<file path="src/rtl/tdm_frame_scheduler_if.sv">
// Bundles the TDM pins, CPU handshake and status outputs of tdm_frame_scheduler.
// The master drives the pins and ack; the slave is the scheduler.
interface tdm_frame_scheduler_if;
  logic       enable;
  logic       f0;
  logic       c4;
  logic [4:0] slot_sel;
  logic       cpu_ack;
  logic       locked;
  logic [4:0] slot_idx;
  logic       slot_strobe;
  logic       bit_strobe;
  logic       bank_sel;
  logic       cpu_int;
  logic       overrun;
  logic       sync_err;

  modport master (
    output enable, f0, c4, slot_sel, cpu_ack,
    input  locked, slot_idx, slot_strobe, bit_strobe, bank_sel, cpu_int, overrun, sync_err
  );

  modport slave (
    input  enable, f0, c4, slot_sel, cpu_ack,
    output locked, slot_idx, slot_strobe, bit_strobe, bank_sel, cpu_int, overrun, sync_err
  );
endinterface

</file>
<file path="src/rtl/tdm_frame_scheduler.sv">
// TDM frame scheduler: locks to f0/c4, issues slot/bit strobes and ping-pong block interrupts.
// Define FRAME_LOSS_DET_EN to drop lock on a missing f0 and pulse sync_err.
module tdm_frame_scheduler #(
  parameter int C4_PER_FRAME = 512,
  parameter int NUM_FRAMES   = 16
) (
  input  logic                 clk50,
  input  logic                 reset,
  tdm_frame_scheduler_if.slave bus
);

  localparam logic [9:0] LAST_C4    = 10'(C4_PER_FRAME - 1);
  localparam logic [4:0] LAST_FRAME = 5'(NUM_FRAMES - 1);

  typedef enum logic {HUNT, RUN} state_e;

  state_e     state_q, state_d;
  logic [2:0] c4_sync_q;
  logic [1:0] f0_sync_q;
  logic       f0_prev_q, f0_prev_d;
  logic [9:0] c4_cnt_q, c4_cnt_d;
  logic [4:0] frame_cnt_q, frame_cnt_d;
  logic [4:0] slot_q, slot_d;
  logic       bank_q, bank_d;
  logic       cpu_int_q, cpu_int_d;
  logic       overrun_q, overrun_d;
  logic       slot_strobe_q, slot_strobe_d;
  logic       bit_strobe_q, bit_strobe_d;
  logic       sync_err_q, sync_err_d;

  logic c4_rise, f0_s, frame_start;
  logic frame_end, block_done, f0_hold;

  assign c4_rise     = c4_sync_q[1] & ~c4_sync_q[2];
  assign f0_s        = f0_sync_q[1];
  // Only the first c4 edge of a low f0 marks a frame, so long pulses count once.
  assign frame_start = c4_rise & ~f0_s & f0_prev_q;

  always_comb begin
    state_d       = state_q;
    c4_cnt_d      = c4_cnt_q;
    frame_cnt_d   = frame_cnt_q;
    slot_d        = slot_q;
    bank_d        = bank_q;
    f0_prev_d     = c4_rise ? f0_s : f0_prev_q;
    slot_strobe_d = 1'b0;
    bit_strobe_d  = 1'b0;
    sync_err_d    = 1'b0;
    frame_end     = 1'b0;
    block_done    = 1'b0;
    f0_hold       = 1'b0;

    case (state_q)
      HUNT: begin
        if (bus.enable && frame_start) begin
          state_d     = RUN;
          c4_cnt_d    = '0;
          frame_cnt_d = '0;
          slot_d      = bus.slot_sel;
        end
      end
      RUN: begin
        if (!bus.enable) begin
          state_d = HUNT;
        end else if (c4_rise) begin
          if (frame_start) begin
            c4_cnt_d  = '0;
            frame_end = 1'b1;
`ifdef FRAME_LOSS_DET_EN
            if (c4_cnt_q != LAST_C4) sync_err_d = 1'b1;
`endif
          end else if (!f0_s) begin
            c4_cnt_d = '0;
            f0_hold  = 1'b1;
          end else if (c4_cnt_q == LAST_C4) begin
`ifdef FRAME_LOSS_DET_EN
            sync_err_d  = 1'b1;
            state_d     = HUNT;
            frame_cnt_d = '0;
`else
            c4_cnt_d  = '0;
            frame_end = 1'b1;
`endif
          end else begin
            c4_cnt_d = c4_cnt_q + 10'd1;
          end
        end
      end
      default: state_d = HUNT;
    endcase

    if (frame_end) begin
      slot_d = bus.slot_sel;
      if (frame_cnt_q == LAST_FRAME) begin
        frame_cnt_d = '0;
        bank_d      = ~bank_q;
        block_done  = 1'b1;
      end else begin
        frame_cnt_d = frame_cnt_q + 5'd1;
      end
    end

    if (state_d == HUNT) c4_cnt_d = '0;

    // Strobes only for counting edges that keep us in RUN; the lock edge and f0 holds are excluded.
    if (state_q == RUN && state_d == RUN && c4_rise && !f0_hold) begin
      slot_strobe_d = (c4_cnt_d == {1'b0, slot_d, 4'h0});
      bit_strobe_d  = (c4_cnt_d[8:4] == slot_d) && c4_cnt_d[0];
    end
  end

  // A new block beats a simultaneous ack so the interrupt is never lost.
  assign cpu_int_d = block_done | (cpu_int_q & ~bus.cpu_ack);
  assign overrun_d = (block_done & cpu_int_q & ~bus.cpu_ack) | (overrun_q & ~bus.cpu_ack);

  always_ff @(posedge clk50) begin
    if (reset) begin
      state_q       <= HUNT;
      c4_sync_q     <= '0;
      f0_sync_q     <= '1;
      f0_prev_q     <= 1'b1;
      c4_cnt_q      <= '0;
      frame_cnt_q   <= '0;
      slot_q        <= '0;
      bank_q        <= 1'b0;
      cpu_int_q     <= 1'b0;
      overrun_q     <= 1'b0;
      slot_strobe_q <= 1'b0;
      bit_strobe_q  <= 1'b0;
      sync_err_q    <= 1'b0;
    end else begin
      state_q       <= state_d;
      c4_sync_q     <= {c4_sync_q[1:0], bus.c4};
      f0_sync_q     <= {f0_sync_q[0], bus.f0};
      f0_prev_q     <= f0_prev_d;
      c4_cnt_q      <= c4_cnt_d;
      frame_cnt_q   <= frame_cnt_d;
      slot_q        <= slot_d;
      bank_q        <= bank_d;
      cpu_int_q     <= cpu_int_d;
      overrun_q     <= overrun_d;
      slot_strobe_q <= slot_strobe_d;
      bit_strobe_q  <= bit_strobe_d;
      sync_err_q    <= sync_err_d;
    end
  end

  assign bus.locked      = (state_q == RUN);
  assign bus.slot_idx    = c4_cnt_q[8:4];
  assign bus.slot_strobe = slot_strobe_q;
  assign bus.bit_strobe  = bit_strobe_q;
  assign bus.bank_sel    = bank_q;
  assign bus.cpu_int     = cpu_int_q;
  assign bus.overrun     = overrun_q;
  assign bus.sync_err    = sync_err_q;

endmodule
</file>
<file path="src/flat_wrapper.sv">
// flat-port wrapper written by rule: the top's interface ports become plain ports
module tdm_frame_scheduler_flat 
#(
  parameter int C4_PER_FRAME = 512,
  parameter int NUM_FRAMES   = 16
)
  (clk50, reset, bus_enable, bus_f0, bus_c4, bus_slot_sel, bus_cpu_ack, bus_locked, bus_slot_idx, bus_slot_strobe, bus_bit_strobe, bus_bank_sel, bus_cpu_int, bus_overrun, bus_sync_err);
  tdm_frame_scheduler_if bus_i ();
  input  logic clk50;
  input  logic reset;
  input wire logic [$bits(bus_i.enable)-1:0] bus_enable;
  input wire logic [$bits(bus_i.f0)-1:0] bus_f0;
  input wire logic [$bits(bus_i.c4)-1:0] bus_c4;
  input wire logic [$bits(bus_i.slot_sel)-1:0] bus_slot_sel;
  input wire logic [$bits(bus_i.cpu_ack)-1:0] bus_cpu_ack;
  output wire logic [$bits(bus_i.locked)-1:0] bus_locked;
  output wire logic [$bits(bus_i.slot_idx)-1:0] bus_slot_idx;
  output wire logic [$bits(bus_i.slot_strobe)-1:0] bus_slot_strobe;
  output wire logic [$bits(bus_i.bit_strobe)-1:0] bus_bit_strobe;
  output wire logic [$bits(bus_i.bank_sel)-1:0] bus_bank_sel;
  output wire logic [$bits(bus_i.cpu_int)-1:0] bus_cpu_int;
  output wire logic [$bits(bus_i.overrun)-1:0] bus_overrun;
  output wire logic [$bits(bus_i.sync_err)-1:0] bus_sync_err;
  assign bus_i.enable = bus_enable;
  assign bus_i.f0 = bus_f0;
  assign bus_i.c4 = bus_c4;
  assign bus_i.slot_sel = bus_slot_sel;
  assign bus_i.cpu_ack = bus_cpu_ack;
  assign bus_locked = bus_i.locked;
  assign bus_slot_idx = bus_i.slot_idx;
  assign bus_slot_strobe = bus_i.slot_strobe;
  assign bus_bit_strobe = bus_i.bit_strobe;
  assign bus_bank_sel = bus_i.bank_sel;
  assign bus_cpu_int = bus_i.cpu_int;
  assign bus_overrun = bus_i.overrun;
  assign bus_sync_err = bus_i.sync_err;
  tdm_frame_scheduler #(.C4_PER_FRAME(C4_PER_FRAME), .NUM_FRAMES(NUM_FRAMES)) u_core (.clk50(clk50), .reset(reset), .bus(bus_i));
endmodule
</file>
<file path="config.mk">
export PLATFORM = ihp-sg13g2
export DESIGN_NAME = tdm_frame_scheduler_flat
export DESIGN_NICKNAME = d
export VERILOG_FILES = /design/src/rtl/tdm_frame_scheduler_if.sv /design/src/rtl/tdm_frame_scheduler.sv /design/src/flat_wrapper.sv
export SDC_FILE = /design/constraint.sdc
export NUM_CORES = 1
export LEC_CHECK = 0
export BUFFER_PORTS_ARGS = -buffer_cell sg13g2_buf_2
export CAP_MARGIN = 20
export CORE_UTILIZATION = 40
export DETAILED_ROUTE_END_ITERATION = 10
export MAX_ROUTING_LAYER = Metal4
export SLEW_MARGIN = 20
export SYNTH_ARGS = -nofsm -noshare
export SYNTH_HDL_FRONTEND = slang
export SYNTH_SLANG_ARGS = --single-unit
</file>
<file path="constraint.sdc">
create_clock -name clk50 -period 1.6 [get_ports clk50]
set_input_delay 0.32 -clock clk50 [delete_from_list [all_inputs] [get_ports clk50]]
set_output_delay 0.32 -clock clk50 [all_outputs]
set_load 0.02 [all_outputs]
</file>
==> results.cfg, run 1 <==
[status]
outcome = complete, no violations

[layout]
mostFrequentLayoutCell = tiehi
utilization_pct = 50.7
finish.net_count = 304
syn_to_final_growth_pct = 20.2
most-common-layout-cells = 32 x tiehi, 28 x dfrbpq_1, 26 x buf_2, 23 x buf_1, 21 x o21ai_1
seqCellArea_sq_mm = 0.00157
layout-drive-gt1-share_pct = 16.8
diodes = 0
multi_input_area_sq_mm = 0.00160
fillCellCount = 504

[setup_path]
reg2reg_to = u_core.bus.slot_strobe$_SDFF_PP0_
cp_num_buf_inv = 2
cp_max_fo = 6
critical_path_required_ns = 1.69
path_delay_family = simple AND/OR/NAND/NOR gates
end_kind = flop
path_cells = nand4_1 > buf_2 > nor2_1 > mux2_1 > mux2_1 > nand2_1 > nand4_1 > buf_2 > nor4_2
critPathArrivalTime_ns = 1.61
worst-setup-path-type = flop to flop
rr_startpoint = u_core.c4_cnt_q[3]$_SDFF_PP0_
crit_slowest_cell = mux2_1
cp_slowest_stage_delay_ns = 0.21
ff2ff_path_depth = 9
worst_setup_path_start_kind = flop
r2r_slack_ns = 0.07

[power_and_ir_drop]
power_density_mw_per_mm2 = 383
power_leakage_nw = 251
peakVddDrop_v = 0.00386

[floorplanning]
core-area_sq_mm = 0.00793
rows = 23
die_x_um = 126
die_h_um = 126
nWellTaps = 0
die_area_sq_mm = 0.0160
start_util_pct = 42.2
io_pins = 23

[detailed_routing]
drtIter0Drc = 90
drcViolationCount = 0
wirelength_mm = 6.01
wl_metal4_um = 36
wl_metal2_mm = 3.36
num_vias = 1588
dr_wl_metal3_mm = 2.61
drtAntennaViolNets = 0
vias_per_cell = 5.46
wl_per_cell_um = 20.6
drt-pass1-iter-count = 4

[synthesis]
syn_inst = 218
synthXorXnorAreaFrac_pct = 3.47
yosys_warnings = 1
seq_area_frac_synth_pct = 46.8
syn_area_sq_mm = 0.00335
synth_compound_area_share_pct = 13.3
syn-mean-instance-area_sq_um = 15.4
synth-simple-area-share_pct = 26.4
synthMuxAreaShare_pct = 3.25
synth.distinct_cells = 32
synth_comb_area_leader = simple AND/OR/NAND/NOR gates
synth-seq-cells = 32

[sta]
max_slew.worst_pin.slew_ns = 0.250
rsz0062_at_grt = yes
slew_headroom_pct = 90.0
hold_viol_final = 0
fmax_ghz = 0.655
postLayoutSetupSlackWorst_ns = 0.0723
min_period_ns = 1.53
drv_slew = 0
finalCritPeriodShare_pct = 95.5
drv_fanout = 0
setup_viol = 0
clock_skew_ns = 0.00791

[clocking]
cts_buffers = 9
cts.sinks = 32
insertion_delay_ns = 0.23
h-tree-depth = 3
hold_buffers = 0
cts_tree = done
clk_path_buf_depth = 2
clockRootBuffer = buf_4
clk_pin_slew_worst_paths_ns = 0.04

[hold_path]
hp-start = bus_cpu_ack
hold_class = input pin to flop
hold_end = u_core.bus.overrun$_SDFF_PP0_
holdPathStages = 2

[global_routing]
gr-total-overflow = 0
grt_pass1_wl_mm = 9.78
antenna_found_initial = 0
grt_pass1_vias = 1629
gr-usage-all-layers_pct = 7.90
grt_max_degree = 9

[placed_design]
dp_slack_ns = -0.0397
dp_hpwl_mm = 4.54
port_buffers = 21
place_congestion = 0.574

[flow_run]
max_cap_viol_count = 0
==> flip-flops by register name (all words and copies together), names as in the netlist <==
signal / flops
u_core.slot_q: 5
u_core.f0_prev_q: 1
u_core.c4_cnt_q: 10
u_core.bus.bit_strobe: 1
u_core.f0_sync_q: 2
u_core.bus.overrun: 1
u_core.frame_cnt_q: 5
u_core.bus.cpu_int: 1
u_core.bus.slot_strobe: 1
u_core.bus.bank_sel: 1
u_core.c4_sync_q: 3
u_core.bus.locked: 1
==> what timing repair did <==
action                                  4_1_cts  5_1_grt
endpoints found under the setup margin        0        6
resized for setup                             0       14
setup buffers                                 0        6
==> layout make-up <==
cell class | count | share of cell area (%)
Tie cell | 33 | 5.95
Timing Repair Buffer | 49 | 10.0
Clock buffer | 9 | 3.25
Sequential cell | 32 | 39.2
Inverter | 14 | 1.89
Multi-Input combinational cell | 154 | 39.7
==> cell usage after synthesis (all sizes together) <==
cell type	count	area share [%]
inv	14	2.3
and3	1	0.38
a21oi	14	4.0
nor4	6	2.3
mux2	6	3.3
nand4	4	1.3
nand3b	4	1.5
tielo	1	0.22
nand3	10	2.7
xnor2	6	2.6
a221oi	1	0.43
xor2	2	0.87
or2	5	1.4
nor3	14	3.8
nor2	20	4.3
nand2	8	1.7
or4	3	1.3
a21o	6	2.3
buf	16	4.0
dfrbpq	32	47
o21ai	21	5.7
nand2b	6	1.8
nor2b	13	3.6
tiehi	1	0.22
a22oi	3	0.97
and2	1	0.27
==> how the worst max path moves through the flow <==
| stage | cells after the start | from | endpoint |
|---|---|---|---|
| finish | 9 | u_core.c4_cnt_q[3]$_SDFF_PP0_ | u_core.bus.slot_strobe$_SDFF_PP0_ |
| global placement | 9 | bus_enable | u_core.bus.slot_strobe$_SDFF_PP0_ |
| global route | 10 | u_core.c4_cnt_q[3]$_SDFF_PP0_ | u_core.bus.slot_strobe$_SDFF_PP0_ |
| CTS | 8 | u_core.c4_cnt_q[1]$_SDFF_PP0_ | u_core.bus.bit_strobe$_SDFF_PP0_ |
| floorplan | 9 | u_core.c4_cnt_q[0]$_SDFF_PP0_ | u_core.bus.bit_strobe$_SDFF_PP0_ |
| detailed placement | 9 | bus_enable | u_core.bus.bit_strobe$_SDFF_PP0_ |
==> stage by stage <==
step / hold slack (ns) / TNS, ns / total power, mW / std cells / cell area (sq um)
2_1_floorplan: 0.246 / 0 / 1.14 / 249 / 3570
3_3_place_gp: 0.251 / 0 / 1.16 / 276 / 3790
3_5_place_dp: 0.254 / -0.0716 / 1.16 / 276 / 3790
4_1_cts: 0.204 / 0 / 1.55 / 285 / 3920
5_1_grt: 0.192 / -0.0565 / 1.60 / 291 / 4020
6_report: 0.219 / 0 / 1.54 / 291 / 4020
==> layer usage <==
| layer | part of all wire, % | track usage [%] |
|---|---|---|
| Metal4 | 0.60 | 0 |
| Metal5 | 0 | - |
| Metal3 | 43 | 8.47 |
| Metal2 | 56 | 15.0 |
==> logic make-up (layout without fill, tap and decap cells) <==
| logic type | Yosys count | after routing |
|---|---|---|
| and+or+nand+nor | 95 | 95 |
| DFF | 32 | 32 |
| buffers and inverters | 30 | 72 |
| xor gates and xnor gates | 8 | 8 |
| AOI/OAI and AO/OA | 45 | 45 |
| other | 2 | 33 |
| muxes | 6 | 6 |
==> where the power goes <==
part           internal (mW)  switching (mW)  total [mW]
Combinational         0.0245          0.0347      0.0592
Sequential              1.08         0.00448        1.09
Clock                  0.205           0.189       0.394
Total                   1.31           0.228        1.54
No activity file was read; power rests on OpenSTA's default activity.
==> inputs of run 2 (changes only) <==
--- a/config.mk
+++ b/config.mk
@@ -5,12 +5,15 @@
 export SDC_FILE = /design/constraint.sdc
 export NUM_CORES = 1
 export LEC_CHECK = 0
+export ABC_AREA = 1
 export BUFFER_PORTS_ARGS = -buffer_cell sg13g2_buf_2
 export CAP_MARGIN = 20
 export CORE_UTILIZATION = 40
 export DETAILED_ROUTE_END_ITERATION = 10
 export MAX_ROUTING_LAYER = Metal4
+export SETUP_SLACK_MARGIN = 0.2
 export SLEW_MARGIN = 20
 export SYNTH_ARGS = -nofsm -noshare
 export SYNTH_HDL_FRONTEND = slang
 export SYNTH_SLANG_ARGS = --single-unit
+export TNS_END_PERCENT = 30
==> run 2 against run 1 <==
Cell count rose by 0.69%. Routed wire length fell by 11%. Register-to-register slack improved by 0.21 ns. Clock power barely moved. Critical endpoint is now u_core.bus.bit_strobe$_SDFF_PP0_. Design area fell by 4.9%. Highest routed layer unchanged. Power fell by 1.3%. Die area fell by 3.5%.
==> results.cfg, run 2 <==
[synthesis]
synth_largest_area_cell = dfrbpq_1
syn_area_sq_mm = 0.00319
syn_inst = 223
syn-mean-instance-area_sq_um = 14.3
synth.distinct_cells = 25
synth-seq-cells = 32
seq_area_frac_synth_pct = 49.2
synth_most_common_cell = nand2_1
synth_commonest_cells = 37 x nand2_1, 32 x dfrbpq_1, 24 x nor2_1
synth_flop_cell = dfrbpq_1
yosys_warnings = 1
synth.area.top_cells = dfrbpq_1 49%, nand2_1 8.4%, nand3_1 5.7%, nor2_1 5.5%, nand2_2 4.4%
synth_top_area_share_pct = 49.2

[detailed_routing]
drt-pass1-iter-count = 4
vias_per_cell = 5.04
wl_per_cell_um = 18.3
drtAntennaViolNets = 0
wirelength_mm = 5.36
drtIter0Drc = 64
num_vias = 1478
drcViolationCount = 0

[layout]
top_register = u_core.c4_cnt_q
most-common-layout-cells = 35 x nand2_1, 32 x tiehi, 26 x buf_2, 25 x dfrbpq_1, 24 x nor2_1
design_area_sq_mm = 0.00383
reg_top3 = u_core.c4_cnt_q x10, u_core.frame_cnt_q x5, u_core.slot_q x5
diodes = 0
layout-drive-gt1-share_pct = 23.5
syn_to_final_growth_pct = 20.1
utilization_pct = 49.6
largest_register_ffs = 10
final_cell_count_no_fill = 293
finish.net_count = 306
mostFrequentLayoutCell = nand2_1
multi_input_area_sq_mm = 0.00141
fillCellCount = 479
seqCellArea_sq_mm = 0.00158

[placed_design]
place_congestion = 0.579
port_buffers = 21
placed_cell_area_sq_mm = 0.00357
dp_slack_ns = 0.0999
dp.cells = 272
dp_hpwl_mm = 4.16

[clocking]
cts.sinks = 32
clk_path_buf_depth = 2
insertion_delay_ns = 0.22
clockRootBuffer = buf_4
cts_buffers = 9
h-tree-depth = 3
cts_tree = done
clk_pin_slew_worst_paths_ns = 0.04

[sta]
setup_viol = 0
clock_skew_ns = 0.00488
postLayoutSetupSlackWorst_ns = 0.285
drv_fanout = 0
max_slew.worst_pin.slew_ns = 0.232
drv_slew = 0
finalCritPeriodShare_pct = 82.2
fin_tns_setup_ns = 0
fmax_ghz = 0.760
hold_viol_final = 0
slew_headroom_pct = 90.8
min_period_ns = 1.32
finalHoldWorstSlack_ns = 0.224
rsz0062_at_grt = yes

[floorplanning]
start_util_pct = 41.3
io_pins = 23
die_area_sq_mm = 0.0154
core-area_sq_mm = 0.00772
die_h_um = 124
rows = 23
nWellTaps = 0
die_x_um = 124

[flow_run]
max_cap_viol_count = 0

[global_routing]
gr-usage-all-layers_pct = 7.09
antenna_found_initial = 0
grt_max_degree = 9
grt_pass1_wl_mm = 8.57
grt_pass1_vias = 1476
gr-total-overflow = 0

[setup_path]
end_kind = flop
critPathArrivalTime_ns = 1.40
worst-setup-path-type = flop to flop
critical_path_required_ns = 1.69
worst_setup_path_start_kind = flop
cp_max_fo = 4

[status]
outcome = complete, no violations

[power_and_ir_drop]
peakVddDrop_v = 0.00291
power_density_mw_per_mm2 = 398
power_leakage_nw = 254
power_mw = 1.52

[hold_path]
hold_class = input pin to flop
==> run 2: changes by cell type after synthesis, sizes merged, moves of 4 or more <==
cell	change
nor2	+11
nand2b	+4
nor3	-8
nand2	+42
nor2b	-7
mux2	-6
nor4	-6
inv	+8
or2	-5
o21ai	-9
buf	-6
a21o	-6
nand3	+10
==> run 2: per-layer routing <==
metal   GRT usage, %  routed length [um]
Metal2          12.5                2880
Metal3          8.37                2360
Metal5             -                   0
Metal4             0                 123
==> run 2: path summary, 6_finish.rpt <==
kind	from	endpoint	slack, ns	cells after the start
worst min register to register	u_core.c4_sync_q[0]$_SDFF_PP0_	u_core.c4_sync_q[1]$_SDFF_PP0_	0.26	1
worst max-delay path	u_core.c4_sync_q[1]$_SDFF_PP0_	u_core.bus.bit_strobe$_SDFF_PP0_	0.28	10
worst min-delay path	bus_cpu_ack	u_core.bus.overrun$_SDFF_PP0_	0.22	2
worst max register to register	u_core.c4_sync_q[1]$_SDFF_PP0_	u_core.bus.bit_strobe$_SDFF_PP0_	0.28	10
==> run 2: area by class of cell <==
type / instances / share of cell area (%)
inverter: 22 / 3.32
clock buffer: 9 / 3.41
multi-input combinational: 157 / 36.9
timing repair buffer: 40 / 8.82
tie: 33 / 6.26
sequential: 32 / 41.3
==> run 2: timing repair <==
item                       CTS  global route
setup buffers                1            11
setup endpoints to repair    1             2
hold buffers                 0             0
resized for setup            0            13
pin swaps                    1             5
==> run 2: kinds of logic after synthesis <==
family	count (synthesis)	synth area share, %
AOI/OAI and AO/OA	26	7.51
and+or+nand+nor	126	34.1
xor gates and xnor gates	5	2.28
DFF	32	49.2
buffers and inverters	32	6.49
other	2	0.456
==> run 2: critical path, cell delays in order (launching register included) <==
cell,delay (ns)
dfrbpq_2,0.20
inv_4,0.03
nor2_2,0.09
nand2_2,0.08
nor2_2,0.12
nor2_2,0.09
nor2b_1,0.08
o21ai_1,0.14
xnor2_1,0.13
nand3_1,0.12
nor3_2,0.10
==> run 2: power by group <==
group          switching, mW  total [mW]  internal, mW
logic                 0.0285      0.0449        0.0163
registers            0.00259        1.08          1.08
clock network          0.186       0.392         0.205
==> inputs of run 3 (changes only) <==
--- a/config.mk
+++ b/config.mk
@@ -5,7 +5,7 @@
 export SDC_FILE = /design/constraint.sdc
 export NUM_CORES = 1
 export LEC_CHECK = 0
-export ABC_AREA = 1
+export ABC_AREA = 0
 export BUFFER_PORTS_ARGS = -buffer_cell sg13g2_buf_2
 export CAP_MARGIN = 20
 export CORE_UTILIZATION = 40
==> constraint.sdc (replaced) <==
create_clock -name clk50 -period 1.2 [get_ports clk50]
set_input_delay 0.24 -clock clk50 [delete_from_list [all_inputs] [get_ports clk50]]
set_output_delay 0.24 -clock clk50 [all_outputs]
set_load 0.02 [all_outputs]
==> run 3 against run 2 <==
The flow now finishes with violations (setup timing). Sequential power rose by 34%. Routed wire length grew 14%. Largest cell class is now multi-input combinational cells. Largest power group unchanged. Core utilization up 7.5 points. Design area increased by 18%. Sequential share of layout area is 6.5 points lower. Die area up 3.6%.
==> results.cfg, run 3 (same netlist as run 1, synthesis figures left out) <==
[status]
outcome = finished, violations left
violations = setup timing

[clocking]
cts_tree = done
clockRootBuffer = buf_4
insertion_delay_ns = 0.23
clk_pin_slew_worst_paths_ns = 0.04
clk_path_buf_depth = 2
cts_buffers = 9
cts.sinks = 32
hold_buffers = 0
h-tree-depth = 3

[sta]
drv_fanout = 0
finalHoldWorstSlack_ns = 0.140
max_slew.worst_pin.slew_ns = 0.198
rsz0062_at_grt = yes
min_period_ns = 1.45
clock_skew_ns = 0.00650
finalCritPeriodShare_pct = 121
fmax_ghz = 0.688
slew_headroom_pct = 92.1
drv_slew = 0
postLayoutSetupSlackWorst_ns = -0.254
hold_viol_final = 0
setup_viol = 18

[layout]
diodes = 0
top_register = u_core.c4_cnt_q
final_cell_count_no_fill = 346
design_area_sq_mm = 0.00453
reg_top3 = u_core.c4_cnt_q x10, u_core.frame_cnt_q x5, u_core.slot_q x5
largest_register_ffs = 10
mostFrequentLayoutCell = buf_1
syn_to_final_growth_pct = 35.2
most-common-layout-cells = 64 x buf_1, 36 x buf_2, 32 x tiehi, 27 x dfrbpq_1, 21 x o21ai_1
finish.net_count = 352
layout-drive-gt1-share_pct = 20.8
fillCellCount = 463

[global_routing]
grt_pass1_wl_mm = 10.1
grt_pass1_vias = 1828
grt_max_degree = 9
gr-usage-all-layers_pct = 8.02
gr-total-overflow = 0
antenna_found_initial = 0

[power_and_ir_drop]
switchingPower_uw = 323
seqPwrFrac_pct = 67.5
power_mw = 2.15
power_density_mw_per_mm2 = 474
pwr-share-comb_pct = 4.2
switching_share_pct = 15.0
power_leakage_nw = 228
pwr-share-clk_pct = 28.3
peakVddDrop_v = 0.00828
power.internal_mw = 1.82

[hold_path]
holdPathStages = 2
hold_end = u_core.bus.overrun$_SDFF_PP0_
hp-start = bus_cpu_ack
hold_class = input pin to flop

[setup_path]
critPathArrivalTime_ns = 1.54
crit_path_frequent_cell = nand4_1
cp_slowest_stage_delay_ns = 0.19
worst-setup-path-type = flop to flop
r2r_slack_ns = -0.25
rr_startpoint = u_core.c4_cnt_q[2]$_SDFF_PP0_
cp_max_fo = 7
reg2reg_to = u_core.bus.slot_strobe$_SDFF_PP0_
path_cells = nand4_1 > buf_2 > or4_1 > nand3_1 > nor2b_1 > xnor2_1 > nand4_1 > nor4_1
end_kind = flop
ff2ff_path_depth = 8
crit_slowest_cell = dfrbpq_2
critical_path_required_ns = 1.29
worst_setup_path_start_kind = flop

[floorplanning]
start_util_pct = 42.2
core-area_sq_mm = 0.00793
nWellTaps = 0
die_area_sq_mm = 0.0160
rows = 23
die_x_um = 126
die_h_um = 126
io_pins = 23

[flow_run]
max_cap_viol_count = 0

[placed_design]
place_congestion = 0.566
dp.cells = 318
placed_cell_area_sq_mm = 0.00412
port_buffers = 21
dp_hpwl_mm = 4.74

[detailed_routing]
vias_per_cell = 5.08
drt-pass1-iter-count = 4
wirelength_mm = 6.11
wl_per_cell_um = 17.7
drtIter0Drc = 80
num_vias = 1758
drtAntennaViolNets = 0
drcViolationCount = 0
run 3: timing repair:
item,4_1_cts,5_1_grt
pin swaps,18,17
setup buffers,7,5
endpoints found under the setup margin,26,28
resized for setup,14,13
run 3: metal layers:
| metal | wire (um) | track usage, % |
|---|---|---|
| Metal2 | 3400 | 14.8 |
| Metal3 | 2690 | 8.92 |
| Metal4 | 23 | 0 |
| Metal5 | 0 | - |
run 3: power groups by stage:
stage | sequential (mW) | combinational, mW | clock, mW
2_1_floorplan | 1.46 | 0.0525 | 0
3_3_place_gp | 1.47 | 0.0857 | 0
3_5_place_dp | 1.47 | 0.0857 | 0
4_1_cts | 1.45 | 0.0873 | 0.635
5_1_grt | 1.45 | 0.103 | 0.681
6_report | 1.45 | 0.0909 | 0.607
run 3: layout make-up:
cell class	count	area [sq um]	share of cell area (%)
multi-input cells	154	1640	36.2
tie cells	33	240	5.29
clock buffers	16	181	4.01
flip-flops and latches	32	1580	34.8
repair buffers	97	816	18.0
inverters	14	76.2	1.68
run 3: how the worst max path moves through the flow:
| stage | start | to | slack (ns) |
|---|---|---|---|
| after global routing | u_core.c4_cnt_q[2]$_SDFF_PP0_ | u_core.bus.bit_strobe$_SDFF_PP0_ | -0.39 |
| final | u_core.c4_cnt_q[2]$_SDFF_PP0_ | u_core.bus.slot_strobe$_SDFF_PP0_ | -0.25 |
| after detailed placement | bus_enable | u_core.bus.bit_strobe$_SDFF_PP0_ | -0.28 |
| after global placement | bus_enable | u_core.bus.bit_strobe$_SDFF_PP0_ | -0.25 |
| after CTS | u_core.c4_cnt_q[7]$_SDFF_PP0_ | u_core.bus.bit_strobe$_SDFF_PP0_ | -0.28 |
| after floorplan | u_core.c4_cnt_q[2]$_SDFF_PP0_ | u_core.bus.bit_strobe$_SDFF_PP0_ | -0.18 |
run 3: metrics by stage:
| stage | utilization (%) | TNS, ns | setup slack, ns |
|---|---|---|---|
| 2_1_floorplan | - | -0.377 | -0.184 |
| 3_3_place_gp | 52.0 | -2.11 | -0.246 |
| 3_5_place_dp | 52.0 | -2.25 | -0.282 |
| 4_1_cts | 55.8 | -1.63 | -0.276 |
| 5_1_grt | 57.1 | -4.42 | -0.389 |
| 6_report | 57.1 | -2.11 | -0.254 |
run 3: critical path, delay by kind of cell (launching register included):
kind | cells | cell delay (ns)
XOR/XNOR | 1 | 0.11
flip-flops | 1 | 0.19
AND/OR/NAND/NOR | 6 | 0.86
buffers and inverters | 1 | 0.15
